### config.mk
export PLATFORM = asap7
export DESIGN_NAME = cla_seq_wide_adder
export DESIGN_NICKNAME = d
export VERILOG_FILES = /design/src/rtl/cla_pkg.sv /design/src/rtl/cla_adder.sv /design/src/rtl/cla_seq_wide_adder.sv
export SDC_FILE = /design/constraint.sdc
export NUM_CORES = 1
export LEC_CHECK = 0
export ABC_CLOCK_PERIOD_IN_PS = 1120
export BUFFER_PORTS_ARGS = -buffer_cell BUFx2_ASAP7_75t_R
export CAP_MARGIN = 25
export CORE_ASPECT_RATIO = 0.9
export CORE_UTILIZATION = 30
export CORNER = TC
export CTS_CLUSTER_SIZE = 20
export DETAILED_ROUTE_END_ITERATION = 10
export GPL_TIMING_DRIVEN = 0
export PLACE_DENSITY = 0.6
export SETUP_SLACK_MARGIN = 30.0
export SLEW_MARGIN = 20
export SYNTH_ARGS = -nofsm -noshare
export SYNTH_HDL_FRONTEND = slang
export SYNTH_HIERARCHICAL = 1
export SYNTH_MINIMUM_KEEP_SIZE = 0
export SYNTH_SLANG_ARGS = --single-unit
### constraint.sdc
# times in ps, capacitances in fF
create_clock -name clk -period 1120 [get_ports clk]
set_input_delay 56 -clock clk [delete_from_list [all_inputs] [get_ports clk]]
set_output_delay 56 -clock clk [all_outputs]
set_load 2 [all_outputs]
### src/rtl/cla_pkg.sv
// Shared definitions for the sliced carry-lookahead adder: sequencer state
// encoding and the slice-index width helper.
package cla_pkg;

    typedef enum logic {
        IDLE = 1'b0,
        RUN  = 1'b1
    } state_t;

    // Bits needed to index n slices; never narrower than one bit so CHUNKS=1 still has an index.
    function automatic int idx_width(input int n);
        int w;
        w = 0;
        for (int i = 0; i < 32; i++) begin
            if ((32'd1 << i) < n) begin
                w = i + 1;
            end else begin
                w = w;
            end
        end
        return (w < 1) ? 1 : w;
    endfunction

endpackage

### src/rtl/cla_adder.sv
// Single-level carry-lookahead adder: every carry is a flat sum of
// generate/propagate products, so depth does not grow as a ripple chain.
module cla_adder #(
    parameter int WIDTH = 4
) (
    input  logic [WIDTH-1:0] i_a,
    input  logic [WIDTH-1:0] i_b,
    input  logic             i_cin,
    output logic [WIDTH-1:0] o_sum,
    output logic             o_cout
);

    logic [WIDTH-1:0] w_g;
    logic [WIDTH-1:0] w_p;
    logic [WIDTH:0]   w_c;
    logic             w_cv;
    logic             w_tv;

    assign w_g = i_a & i_b;
    assign w_p = i_a ^ i_b;

    // c[i+1] = g[i] | p[i]g[i-1] | ... | p[i..0]cin, expanded per bit.
    always_comb begin
        w_c    = '0;
        w_cv   = 1'b0;
        w_tv   = 1'b0;
        w_c[0] = i_cin;
        for (int i = 0; i < WIDTH; i++) begin
            w_cv = i_cin;
            for (int j = 0; j <= i; j++) begin
                w_cv = w_cv & w_p[j];
            end
            for (int k = 0; k <= i; k++) begin
                w_tv = w_g[k];
                for (int j = k + 1; j <= i; j++) begin
                    w_tv = w_tv & w_p[j];
                end
                w_cv = w_cv | w_tv;
            end
            w_c[i+1] = w_cv;
        end
    end

    assign o_sum  = w_p ^ w_c[WIDTH-1:0];
    assign o_cout = w_c[WIDTH];

endmodule

### src/rtl/cla_seq_wide_adder.sv
// Wide adder/subtractor that feeds CHUNK-bit slices of the operands through
// one shared cla_adder, LSB slice first, one slice per clock.
module cla_seq_wide_adder
    import cla_pkg::*;
#(
    parameter int CHUNK  = 4,
    parameter int CHUNKS = 4
) (
    input  logic                      clk,
    input  logic                      rst_n,
    input  logic                      start,
    input  logic                      sub,
    input  logic                      cin,
    input  logic [CHUNK*CHUNKS-1:0]   a,
    input  logic [CHUNK*CHUNKS-1:0]   b,
    output logic                      busy,
    output logic                      done,
    output logic [CHUNK*CHUNKS-1:0]   sum,
    output logic                      cout,
    output logic                      ovf
);

    localparam int TOTAL = CHUNK * CHUNKS;
    localparam int IDX_W = idx_width(CHUNKS);
    localparam logic [IDX_W-1:0] LAST_IDX = IDX_W'(CHUNKS - 1);

    state_t             r_state;
    logic [TOTAL-1:0]   r_a;
    logic [TOTAL-1:0]   r_b;
    logic [TOTAL-1:0]   r_acc;
    logic               r_carry;
    logic [IDX_W-1:0]   r_idx;

    logic [CHUNK-1:0]   w_slice_sum;
    logic               w_slice_cout;
    logic [TOTAL-1:0]   w_acc_next;

    cla_adder #(.WIDTH(CHUNK)) u_cla (
        .i_a    (r_a[int'(r_idx)*CHUNK +: CHUNK]),
        .i_b    (r_b[int'(r_idx)*CHUNK +: CHUNK]),
        .i_cin  (r_carry),
        .o_sum  (w_slice_sum),
        .o_cout (w_slice_cout)
    );

    // Accumulator with the current slice merged in; on the last slice this is the full result.
    always_comb begin
        w_acc_next = r_acc;
        w_acc_next[int'(r_idx)*CHUNK +: CHUNK] = w_slice_sum;
    end

    // Sequencer: capture operands on start, walk the slices, publish the result on the last one.
    always_ff @(posedge clk or negedge rst_n) begin
        if (!rst_n) begin
            r_state <= IDLE;
            r_a     <= '0;
            r_b     <= '0;
            r_acc   <= '0;
            r_carry <= 1'b0;
            r_idx   <= '0;
            busy    <= 1'b0;
            done    <= 1'b0;
            sum     <= '0;
            cout    <= 1'b0;
            ovf     <= 1'b0;
        end else begin
            case (r_state)
                IDLE: begin
                    done <= 1'b0;
                    if (start) begin
                        r_a     <= a;
                        r_b     <= sub ? ~b : b;
                        r_carry <= sub ? 1'b1 : cin;
                        r_idx   <= '0;
                        busy    <= 1'b1;
                        r_state <= RUN;
                    end else begin
                        r_state <= IDLE;
                    end
                end
                RUN: begin
                    r_acc   <= w_acc_next;
                    r_carry <= w_slice_cout;
                    if (r_idx == LAST_IDX) begin
                        sum     <= w_acc_next;
                        cout    <= w_slice_cout;
                        ovf     <= (r_a[TOTAL-1] == r_b[TOTAL-1]) &
                                   (w_acc_next[TOTAL-1] != r_a[TOTAL-1]);
                        done    <= 1'b1;
                        busy    <= 1'b0;
                        r_state <= IDLE;
                    end else begin
                        r_idx   <= r_idx + IDX_W'(1);
                        r_state <= RUN;
                    end
                end
                default: begin
                    r_state <= IDLE;
                    busy    <= 1'b0;
                    done    <= 1'b0;
                end
            endcase
        end
    end

endmodule
---- After elaboration in Yosys (flattened, before gate mapping) ----
Cells that the tools add are included.
W data, S select, Z words.
storage, ports and cells
  register bits after elaboration ......... 72
  input port bits ......................... 37
  output and inout bits ................... 20
  logic and storage cells ................. 69
cells by class
  add/sub/neg operators ................... 2
  equality and inequality tests ........... 6
  shift operators ......................... 4
  multiplexer cells ....................... 16
  bitwise gates (word level) .............. 26
  reductions and logical operators ........ 4
operators with widths
  cell                       count
  $neg A4 Y33                1
  $shift A4 B33 Y16 const A  1
  $shiftx A4 B33 Y16         1
  $shiftx A16 B5 Y4          2
  $bwmux W16                 1
  $mux W16                   1
  $not A16 Y16               1
  $and A1 B1 Y1              11
  $or A1 B1 Y1               10
  $pmux W1 S2                4
  $reduce_and A2 Y1          4
  $xor A4 B4 Y4              2
  $mux W1                    7
  $and A4 B4 Y4              1
  $mux W2                    2
  $ne A2 B2 Y1 const B       2
  $pmux W2 S2                1
  $add A2 B1 Y2 const B      1
  $eq A2 B2 Y1 const B       1
  $ne A2 B1 Y1 const B       1
  $eq A1 B1 Y1               1
  $ne A1 B1 Y1               1
  $not A1 Y1                 1

---- Longest topological paths before layout ----
Gate-level depths: netlist of the first run.
  word-level depth ........................ 13
  mapped depth ............................ 16
  depth with buffers taken out ............ 14

---- Modules after synthesis ----
The synthesis of the first run kept the hierarchy.
by module, submodules not included
  module              instances  cells each  area an instance (um^2)  seq. area each (um^2)
  cla_seq_wide_adder  1          343         51.511                   25.777
  cla_adder           1          12          1.400                    0.000

---- Least setup slack after synthesis of the first run ----
OpenSTA, ideal clock, no wires.
  path kind ............................... register to register
  start point ............................. register r_idx[1]
  end point ............................... register ovf
  setup time .............................. 18.8 ps
  arrival ................................. 444.1 ps
  required time ........................... 1,101.2 ps
  path slack .............................. 657.1 ps
  cell stages (with the launch flop) ...... 16
  clock period less this slack ............ 462.9 ps
  path through ............................ DFFASRHQNx1 -> BUFx6f -> BUFx2 -> OA211x2 -> AO21x1 -> FAx1 -> INVx3 -> FAx1 -> INVx3 -> FAx1 -> INVx3 -> FAx1 -> INVx3 -> AND3x1 -> OR3x1 -> OA21x2
on the way
  longest elaborated chain between the ends .. 13
ends and longest elaborated chain
  what                                  RTL line                                            text
  from (decl)                           cla_seq_wide_adder.sv:32                            logic [IDX_W-1:0] r_idx;
  from (signal assigned)                cla_seq_wide_adder.sv:93                            r_idx <= r_idx + IDX_W'(1);
  $shiftx A16 B5 Y4 (on tied branches)  cla_seq_wide_adder.sv:39, cla_seq_wide_adder.sv:40
  $xor A4 B4 Y4                         cla_adder.sv:20                                     assign w_p = i_a ^ i_b;
  $and A1 B1 Y1 (3 in series)           cla_adder.sv:31                                     w_cv = w_cv & w_p[j];
  $or A1 B1 Y1 (3 in series)            cla_adder.sv:38                                     w_cv = w_cv | w_tv;
  $xor A4 B4 Y4 *                       cla_adder.sv:44                                     assign o_sum = w_p ^ w_c[WIDTH-1:0];
  via w_slice_sum[3]                    cla_seq_wide_adder.sv:34                            logic [CHUNK-1:0] w_slice_sum;
  $shiftx A4 B33 Y16 *                  cla_seq_wide_adder.sv:49                            w_acc_next[int'(r_idx)*CHUNK +: CHUNK] = w_slice_sum;
  $bwmux W16 *                          cla_seq_wide_adder.sv:49
  $ne A1 B1 Y1 *                        cla_seq_wide_adder.sv:88                            (w_acc_next[TOTAL-1] != r_a[TOTAL-1]);
  $and A1 B1 Y1 *                       cla_seq_wide_adder.sv:87                            ovf <= (r_a[TOTAL-1] == r_b[TOTAL-1]) &
  to (signal assigned)                  cla_seq_wide_adder.sv:87
  to (decl)                             cla_seq_wide_adder.sv:20                            output logic ovf
Mark *: on every way through the listed nets, which the timed path passes. The rest lies on a longest branch.
A chain may end at the register's enable or synchronous reset.

---- Final worst setup path of the first run ----
  start point ............................. register r_idx[0]
  end point ............................... register ovf
Same word-level chain as after synthesis.

==> flow_summary.toml, run 1 <==
[place]
gp_congestion = 0.5505
dp_slack_ps = 626.1
port_buffers = 55
dp.cells = 569
hpwl_um = 762.4

[synthesis]
syn-mean-instance-area_um2 = 0.1490
synth-simple-area-share_pct = 16.73
synth_area_leaders = "DFFASRHQNx1 49%, OA21x2 8.5%, NAND2x1 7.3%"
synth_top_area_share_pct = 48.72
synth_comb_area_leader = "compound AO/OA/AOI/OAI gates"
synth_area_um2 = 52.91
synth-compound-area-share_pct = 17.72
syn_inst = 355
synth.distinct_cells = 30
ys_ff_latch = 68
synth_xor_area_share_pct = 4.850
yosys.area.top_type = "DFFASRHQNx1"
synth_fa_ha_area_share_pct = 1.543
ys_warn_count = 33
yosysSeqAreaShare_pct = 48.72

[run_status]
outcome = "complete, no violations"

[timing]
layout_min_cycle_time_ps = 495.7
setup_slack_ps = 624.3
finalSetupViolCount = 0
hold_violations = 0
rsz0062_at_grt = "no"
fmax_ghz = 2.017
fin_setup_tns_ps = 0
hold_slack_ps = 13.72
slew_viol_final = 0
period_share_pct = 44.26
finClkSkew_ps = 4.759
tightest_slew_ps = 218.6
timing.slew.headroom_pct = 31.69

[power_and_ir_drop]
clockPowerShare_pct = 10.5
irDropWorstVdd_mv = 1.903
power_density_mw_per_mm2 = 7377
pwr-share-comb_pct = 58.5
swShare_pct = 41.71
pwr-share-seq_pct = 31.1
p_switching_w = 0.0001977
power_w = 0.0004739
p_int_w = 0.0002762
p_leak_nw = 41.65

[floorplan]
initial_utilization_pct = 30.58
die_h_um = 14.60
ios = 57
fp.dieW_um = 16.00
core-area_um2 = 173.0
dieArea_um2 = 233.5
num_rows = 46

[drt]
m4_length_um = 78
highest_layer = "M5"
wl_m2_um = 421
detailroute.via_count = 3398
drcViolationCount = 0
avgRoutedWirePerCell_um = 1.708
wl_um = 999
wl_m3_um = 462
drtAntennaViolNets = 0
vias_per_cell = 5.809
drt_first_pass_iters = 3
drt_iter0_drc = 90

[global_route]
grt_pass1_wl_mm = 1.622
grt_max_degree = 69
track_usage_pct = 5.511
grt.overflow.total = 0
grt_pass1_vias = 3268

[layout]
final_cell_mix = "68 x DFFASRHQNx1, 68 x TIEHIx1, 62 x BUFx2"
final_cells = 585
drive_gt1_share_pct = 37.53
fillers = 862
finalNetCount = 529
diodes = 0
area_growth_pct = 21.41

[job]
drv_cap = 0

[worst_setup_path]
cp_max_fo = 10
cp-start-kind = "flop"
cp.arrival_ps = 543
rr_startpoint = "r_idx[0]"
path_class = "reg -> reg"
critical_path.max_stage_delay_ps = 63
crit_path_frequent_cell = "INVx3"
cp-end-kind = "flop"
r2r_cells = 16
critPathRequiredTime_ps = 1168
path_cells = "BUFx6f > INVx3 > BUFx6f > OA211x2 > AO21x1 > FAx1 > INVx3 > FAx1 > INVx3 > FAx1 > INVx3 > FAx1 > INVx3 > AND3x1 > OR3x1 > OA21x2"
regToRegSetupSlack_ps = 624
cp_slowest_cell = "DFFASRHQNx1"
r2r-end = "ovf"

[clock_network]
numClockSinks = 68
cts_buffer_depth = 2
cts_hold_buf = 0
clkTransAtPathRegs_ps = 23
cts_made_buffers = 9
post_cts_resized = 0
clock_latency_ps = 64
postCtsSetupBuffers = 0
cts_tree = "done"
htree_levels = 3
root_buffer = "BUFx4"

[hold_path]
hold_path_end = "r_a[9]"
hold_depth = 2
hold_start = "a[9]"
hp-class = "in -> reg"
==> critical path: cells and delay by family (launching register included) <==
kind,cells,cell delay (ps)
adder cells (fa/ha/maj),4,156
buffers and inverters,7,124
AO/OA/AOI/OAI,3,89
flip-flops,1,63
AND/OR/NAND/NOR,2,46
==> registers in the layout (all words and copies together) (netlist names) <==
name,count
r_a,16
r_b,16
sum,16
r_acc,12
r_idx,2
busy,1
cout,1
done,1
ovf,1
r_carry,1
r_state,1
==> logic make-up after synthesis <==
kind of cell,count (synthesis)
simple gates,94
compound gates,92
fa+ha+maj,4
flops,68
other cells,1
buf+inv,80
xor+xnor,16
==> worst max path at each step <==
stage / from / to / slack (ps) / depth (start not counted)
after global placement: r_idx[1] / ovf / 629 / 15
after CTS: r_idx[0] / ovf / 622 / 16
final: r_idx[0] / ovf / 624 / 16
after global routing: r_idx[0] / ovf / 604 / 16
after floorplan: r_idx[1] / ovf / 657 / 15
after detailed placement: r_idx[1] / ovf / 626 / 15
==> through the flow <==
step	utilization (%)	cell area, µm²
floorplan	-	55.84
global placement	36.14	62.53
detailed placement	36.15	62.55
CTS	37.13	64.24
global route	37.13	64.24
finish	37.13	64.24
==> metal layers <==
layer  vias to the layer above  GRT usage, %
M1                        1313             -
M2                        1919         12.70
M3                         127         10.18
M4                          39         2.371
M5                           0         1.784
M6                           0             0
M7                           -             0
==> layout make-up <==
cell class | instances | area [µm²] | area share (%)
plain buffers | 23 | 2.712 | 4.222
clock buffers | 11 | 1.268 | 1.975
clock inverters | 5 | 0.4228 | 0.6582
inverters | 57 | 2.770 | 4.312
multi-input cells | 206 | 21.61 | 33.64
flip-flops and latches | 68 | 25.78 | 40.13
well taps | 92 | 2.683 | 4.176
tie cells | 68 | 2.974 | 4.630
repair buffers | 55 | 4.024 | 6.264
==> power by group through the flow <==
stage / logic [W] / clock network (W) / registers, W
after floorplan: 0.000238 / 0 / 0.000147
after CTS: 0.000280 / 0.0000506 / 0.000148
after global routing: 0.000292 / 0.0000530 / 0.000150
final: 0.000277 / 0.0000497 / 0.000147
after detailed placement: 0.000279 / 0 / 0.000150
after global placement: 0.000277 / 0 / 0.000150
==> cell usage after synthesis (all sizes together) <==
| master | instances |
|---|---|
| AND2 | 2 |
| AND3 | 17 |
| AO21 | 29 |
| AO22 | 1 |
| AO31 | 1 |
| AOI21 | 3 |
| BUF | 23 |
| DFFASRHQN | 68 |
| FA | 4 |
| INV | 57 |
| NAND2 | 48 |
| NOR2 | 9 |
| NOR3 | 2 |
| OA21 | 44 |
| OA211 | 8 |
| OAI21 | 6 |
| OR2 | 4 |
| OR3 | 8 |
| OR4 | 4 |
| TIEHI | 1 |
| XOR2 | 16 |
No activity file was read; power rests on OpenSTA's default activity.
==> inputs of run 2 (changes only) <==
--- a/config.mk
+++ b/config.mk
@@ -5,7 +5,7 @@
 export SDC_FILE = /design/constraint.sdc
 export NUM_CORES = 1
 export LEC_CHECK = 0
-export ABC_CLOCK_PERIOD_IN_PS = 1120
+export ABC_CLOCK_PERIOD_IN_PS = 450
 export BUFFER_PORTS_ARGS = -buffer_cell BUFx2_ASAP7_75t_R
 export CAP_MARGIN = 25
 export CORE_ASPECT_RATIO = 0.9
@@ -14,7 +14,7 @@
 export CTS_CLUSTER_SIZE = 20
 export DETAILED_ROUTE_END_ITERATION = 10
 export GPL_TIMING_DRIVEN = 0
-export PLACE_DENSITY = 0.6
+export PLACE_DENSITY = 0.62
 export SETUP_SLACK_MARGIN = 30.0
 export SLEW_MARGIN = 20
 export SYNTH_ARGS = -nofsm -noshare
==> constraint.sdc (replaced) <==
# times in ps, capacitances in fF
create_clock -name clk -period 450 [get_ports clk]
set_input_delay 22.5 -clock clk [delete_from_list [all_inputs] [get_ports clk]]
set_output_delay 22.5 -clock clk [all_outputs]
set_load 2 [all_outputs]
==> run 2 against run 1 <==
The flow now finishes with violations (hold timing, setup timing). Sequential cell count is the same. Power grew to 2.7 times the previous value. Via count grew 7.5%. Die area is the same. Routed wire length grew 3.7%. Sequential share of layout area shrank 1.9 points.
==> flow_summary.toml, run 2 (synthesis results as in run 1) <==
[power_and_ir_drop]
pwr-share-seq_pct = 28.8
p_switching_w = 0.0005148
power_density_mw_per_mm2 = 18900
power_w = 0.001276
clockPowerShare_pct = 9.8
p_int_w = 0.0007610
irDropWorstVdd_mv = 5.289
pwr-share-comb_pct = 61.4
p_leak_nw = 45.15
swShare_pct = 40.35

[timing]
slew_viol_final = 0
timing.slew.headroom_pct = 19.07
finClkSkew_ps = 4.512
fmax_ghz = 2.082
finalSetupViolCount = 5
tightest_slew_ps = 259.0
rsz0062_at_grt = "yes"
period_share_pct = 106.8
hold_slack_ps = -15.10
layout_min_cycle_time_ps = 480.4
hold_violations = 10
setup_slack_ps = -30.39

[place]
hpwl_um = 761.9
dp.cells = 569
gp_congestion = 0.5620
post_dp_cell_area_um2 = 62.64
port_buffers = 55

[floorplan]
fp.dieW_um = 16.00
initial_utilization_pct = 30.58
ios = 57
dieArea_um2 = 233.5
core-area_um2 = 173.0
num_rows = 46
die_h_um = 14.60

[layout]
final_cells = 624
fin_area_um2 = 67.51
diodes = 0
final_common_cell = "BUFx2"
fillers = 865
reg_top3 = "r_a (16), r_b (16), sum (16)"
final_cell_mix = "90 x BUFx2, 68 x DFFASRHQNx1, 68 x TIEHIx1"
finalNetCount = 568
area_growth_pct = 27.58
drive_gt1_share_pct = 42.48

[clock_network]
clock_latency_ps = 64
clkTransAtPathRegs_ps = 24
cts_buffer_depth = 2
htree_levels = 3
cts_tree = "done"
root_buffer = "BUFx4"
cts_made_buffers = 9
numClockSinks = 68

[run_status]
outcome = "finished, violations left"
violations = "hold timing, setup timing"

[worst_setup_path]
path_cells = "BUFx6f > BUFx12f > NAND2x2 > OA211x2 > AO21x1 > FAx1 > INVx3 > FAx1 > INVx3 > FAx1 > INVx3 > FAx1 > INVx3 > AND3x1 > OR3x1 > OA21x2"
critical_path.max_stage_delay_ps = 62
path_class = "reg -> reg"
cp_max_fo = 6
r2r-end = "ovf"
rr_startpoint = "r_idx[1]"
regToRegSetupSlack_ps = -30
cp-start-kind = "flop"
cp-end-kind = "flop"
cp.arrival_ps = 528
r2r_cells = 16
cp_slowest_cell = "DFFASRHQNx1"
critPathRequiredTime_ps = 498

[drt]
drt_first_pass_iters = 2
drtAntennaViolNets = 0
drcViolationCount = 0
drt_iter0_drc = 66
wl_mm = 1.036
avgRoutedWirePerCell_um = 1.660
detailroute.via_count = 3652
vias_per_cell = 5.853

[hold_path]
hp-class = "in -> async"

[global_route]
grt_pass1_wl_mm = 1.702
grt_pass1_vias = 3508
grt.overflow.total = 0
grt_max_degree = 69
track_usage_pct = 5.760

[job]
drv_cap = 0
## run 2: cell types whose count changed in the layout (fill, tap and decap cells not counted), sizes merged
| cell | delta |
|---|---|
| BUF | +39 |
## run 2: metrics by stage
stage	setup WS (ps)	utilization, %	TNS [ps]
final	-30.39	39.01	-110.9
after global routing	-45.37	39.01	-185.2
after CTS	-35.45	38.71	-135.3
after detailed placement	-39.60	36.20	-83.39
after global placement	-36.33	36.19	-69.90
after floorplan	-11.35	-	-11.35
## run 2: power by group through the flow
stage	combinational, W	clock (W)	sequential [W]
6_report	0.000783	0.000125	0.000368
5_1_grt	0.000822	0.000132	0.000374
4_1_cts	0.000773	0.000127	0.000369
3_5_place_dp	0.000696	0	0.000374
3_3_place_gp	0.000691	0	0.000373
2_1_floorplan	0.000594	0	0.000366
## run 2: area by class of cell
cell class | count | area (µm²) | share of cell area [%]
tie | 68 | 2.974 | 4.406
tap | 92 | 2.683 | 3.974
buffer | 23 | 2.741 | 4.060
inverter | 57 | 2.785 | 4.125
clock buffer | 11 | 1.298 | 1.922
multi-input combinational | 206 | 21.72 | 32.18
sequential | 68 | 25.78 | 38.19
clock inverter | 5 | 0.4082 | 0.6048
timing repair buffer | 94 | 7.115 | 10.54
## run 2: worst max-delay path: cells and delay by family, from the launching register on
family / cells / cell delay [ps]
AOI/OAI and AO/OA: 3 / 86
adders and majority gates: 4 / 155
buffers and inverters: 6 / 103
DFF: 1 / 62
and+or+nand+nor: 3 / 53
## run 2: repair_timing
action | CTS | global route
hold buffers | 26 | 4
setup buffers | 7 | 2
setup endpoints to repair | 8 | 10
gates resized for setup | 3 | 2
pin swaps | 2 | 5
endpoints found under the hold margin | 56 | 4
## run 2: worst max-delay path by stage
stage / startpoint / to / slack, ps / depth (start not counted)
finish: r_idx[1] / ovf / -30 / 16
global placement: r_idx[1] / ovf / -36 / 16
CTS: r_idx[1] / ovf / -35 / 15
global route: r_idx[1] / ovf / -45 / 16
detailed placement: r_idx[1] / ovf / -40 / 16
floorplan: r_idx[1] / ovf / -11 / 16
## run 2: metal layers
metal	global-route usage, %	vias up	part of all wire, %	wire [µm]
M1	-	1391	-	-
M5	1.148	0	2.0	21
M2	12.97	2011	39	401
M6	0	0	0	0
M7	0	-	0	0
M4	2.819	34	10	105
M3	11.16	216	49	507
==> inputs of run 3 (changes only) <==
--- a/config.mk
+++ b/config.mk
@@ -5,6 +5,7 @@
 export SDC_FILE = /design/constraint.sdc
 export NUM_CORES = 1
 export LEC_CHECK = 0
+export ABC_AREA = 1
 export ABC_CLOCK_PERIOD_IN_PS = 450
 export BUFFER_PORTS_ARGS = -buffer_cell BUFx2_ASAP7_75t_R
 export CAP_MARGIN = 25
==> run 3 against run 2 <==
The run ends with setup timing unresolved. Worst hold slack improved by 18 ps. Critical path depth increased by 1. Combinational power decreased by 5.9%. Via count shrank 0.88%. Count of clock-buffer cells in the layout increased by 3. Clock power rose by 9%. Power is 2.3% lower. Routed wire length up 1.9%. Sequential power grew 1%. First-iteration DRC count increased by 9.1%. Non-clock buffer count rose by 27. Worst setup slack improved by 25 ps. Critical path type unchanged. Highest routed layer unchanged.
==> flow_summary.toml, run 3 <==
[run_status]
outcome = "finished, violations left"
violations = "setup timing"

[layout]
fillers = 850
drive_gt1_share_pct = 44.24
diodes = 0
multiInputGateArea_um2 = 22.06
regArea_um2 = 26.16
final_common_cell = "BUFx2"
final_cell_mix = "107 x BUFx2, 69 x DFFASRHQNx1, 69 x TIEHIx1"
finalNetCount = 583
reg_top3 = "r_a (16), r_b (16), sum (16)"
fin_area_um2 = 70.23
area_growth_pct = 33.36

[hold_path]
hold_depth = 3
hold_path_end = "r_b[11]"
hold_start = "b[11]"
hp-class = "in -> reg"

[power_and_ir_drop]
irDropWorstVdd_mv = 5.135
p_leak_nw = 47.91
power_density_mw_per_mm2 = 17750
power_w = 0.001246

[floorplan]
fp.dieW_um = 15.97
num_rows = 46
initial_utilization_pct = 30.43
ios = 57
core-area_um2 = 173.0
dieArea_um2 = 232.6
die_h_um = 14.57

[timing]
finalSetupViolCount = 6
timing.slew.headroom_pct = 74.47
tightest_slew_ps = 81.70
fin_setup_tns_ps = -17.79
period_share_pct = 101.3
fmax_ghz = 2.194
hold_violations = 0
layout_min_cycle_time_ps = 455.7
finClkSkew_ps = 4.536
hold_slack_ps = 3.189
rsz0062_at_grt = "yes"
setup_slack_ps = -5.726
slew_viol_final = 0

[global_route]
track_usage_pct = 5.828
grt_max_degree = 70
grt.overflow.total = 0
grt_pass1_vias = 3564
grt_pass1_wl_mm = 1.724

[drt]
avgRoutedWirePerCell_um = 1.653
detailroute.via_count = 3620
drcViolationCount = 0
drt_iter0_drc = 72
drt_first_pass_iters = 4
m4_length_um = 88
wl_mm = 1.056
vias_per_cell = 5.665
wl_m3_um = 507
wl_m2_um = 435
drtAntennaViolNets = 0

[place]
post_dp_cell_area_um2 = 62.34
port_buffers = 55
dp_slack_ps = -28.33
hpwl_um = 740.8
gp_congestion = 0.5578

[clock_network]
clkTransAtPathRegs_ps = 21
cts_buffer_depth = 2
clock_latency_ps = 63
root_buffer = "BUFx4"
numClockSinks = 69
cts_tree = "done"
htree_levels = 3
cts_made_buffers = 9

[synthesis]
yosysSeqAreaShare_pct = 49.67
ys_warn_count = 33
ys_ff_latch = 69
syn-mean-instance-area_um2 = 0.1553
synth.most_common_cell = "DFFASRHQNx1"
synth_area_leaders = "DFFASRHQNx1 50%, NOR2x1 7.5%, AO21x1 6.8%"
synth-compound-area-share_pct = 19.19
synth_comb_area_leader = "compound AO/OA/AOI/OAI gates"
ys.flop_type = "DFFASRHQNx1"
synth_xor_area_share_pct = 4.873
synth_fa_ha_area_share_pct = 1.550
synth_common_cells = "69 x DFFASRHQNx1, 45 x NOR2x1, 41 x AO21x1"
syn_inst = 339
synth.distinct_cells = 30
yosys.area.top_type = "DFFASRHQNx1"
synth-simple-area-share_pct = 16.06
synth_top_area_share_pct = 49.67
synthArstFlopShare_pct = 100.0
synth_area_um2 = 52.66

[worst_setup_path]
cp-start-kind = "flop"
cp_max_fo = 5
r2r-end = "ovf"
rr_startpoint = "r_idx[1]"
regToRegSetupSlack_ps = -6
cp.arrival_ps = 501
cp-end-kind = "flop"
critPathRequiredTime_ps = 495
r2r_cells = 17
path_class = "reg -> reg"

[job]
drv_cap = 0
-- run 3: changes by cell type after synthesis, sizes merged, moves of 3 or more --
cell   delta
OAI21     +7
OA21     -23
OR3       -6
AO21     +12
INV      -15
NOR2     +37
AOI21     +3
OA22     +14
NAND2    -23
OA211     -7
OR2       -3
BUF       -3
AND3     -15
AND2      +7
-- run 3: per-layer routing --
metal	GRT usage, %	share of wire [%]	up-vias
M7	0	0	-
M6	0	0	0
M5	1.184	2.4	0
M4	2.570	8.3	32
M3	11.51	48	178
M2	13.17	41	1997
M1	-	-	1413
-- run 3: final cells by class --
cell class,count,share of cell area [%]
flip-flops and latches,69,37.24
multi-input cells,207,31.41
repair buffers,124,13.99
tie cells,69,4.297
well taps,92,3.820
plain buffers,20,3.280
inverters,42,3.259
clock buffers,14,2.491
clock inverters,2,0.2076
-- run 3: timing repair --
action	4_1_cts	5_1_grt
pin swaps	17	9
setup buffers	18	1
resized for setup	6	0
hold buffers	38	10
setup endpoints to repair	9	9
endpoints found under the hold margin	36	41
-- run 3: cells by family (layout without fill, tap and decap cells) --
group / after synthesis / after routing
AOI/OAI and AO/OA: 96 / 96
xor gates and xnor gates: 16 / 16
adders and majority gates: 4 / 4
buffers and inverters: 62 / 202
DFF: 69 / 69
other: 1 / 69
and+or+nand+nor: 91 / 91
-- run 3: through the flow --
stage               util (%)  instances
global route           40.59        639
CTS                    39.75        626
finish                 40.59        639
detailed placement     36.03        554
global placement       36.02        554
floorplan                  -        407
-- run 3: worst max-delay path by stage --
stage,startpoint,endpoint,slack [ps],cells after the start
5_1_grt,r_idx[0],ovf,-21,17
4_1_cts,r_idx[0],ovf,-12,17
3_3_place_gp,r_idx[1],ovf,-21,17
2_1_floorplan,r_idx[1],ovf,7,17
3_5_place_dp,r_idx[1],ovf,-28,17
6_report,r_idx[1],ovf,-6,17
-- run 3: where the power goes --
group / switching, W / leakage, nW / internal (W)
clock: 0.0000633 / 2.39 / 0.0000730
combinational: 0.000382 / 33.3 / 0.000355
sequential: 0.0000582 / 12.2 / 0.000315
total: 0.000504 / 47.9 / 0.000743
-- run 3: worst max-delay path: stages (launching register included) --
cell and delay [ps]:
DFFASRHQNx1 61, BUFx12 29, INVx5 9, NAND2x2 13, BUFx6f 19, OA22x2 26, NAND2x2 11, FAx1 33
INVx3 12, FAx1 30, INVx3 12, FAx1 30, INVx3 12, FAx1 66, INVx3 23, OAI21x1 15
AND2x2 22, OAI21x1 11
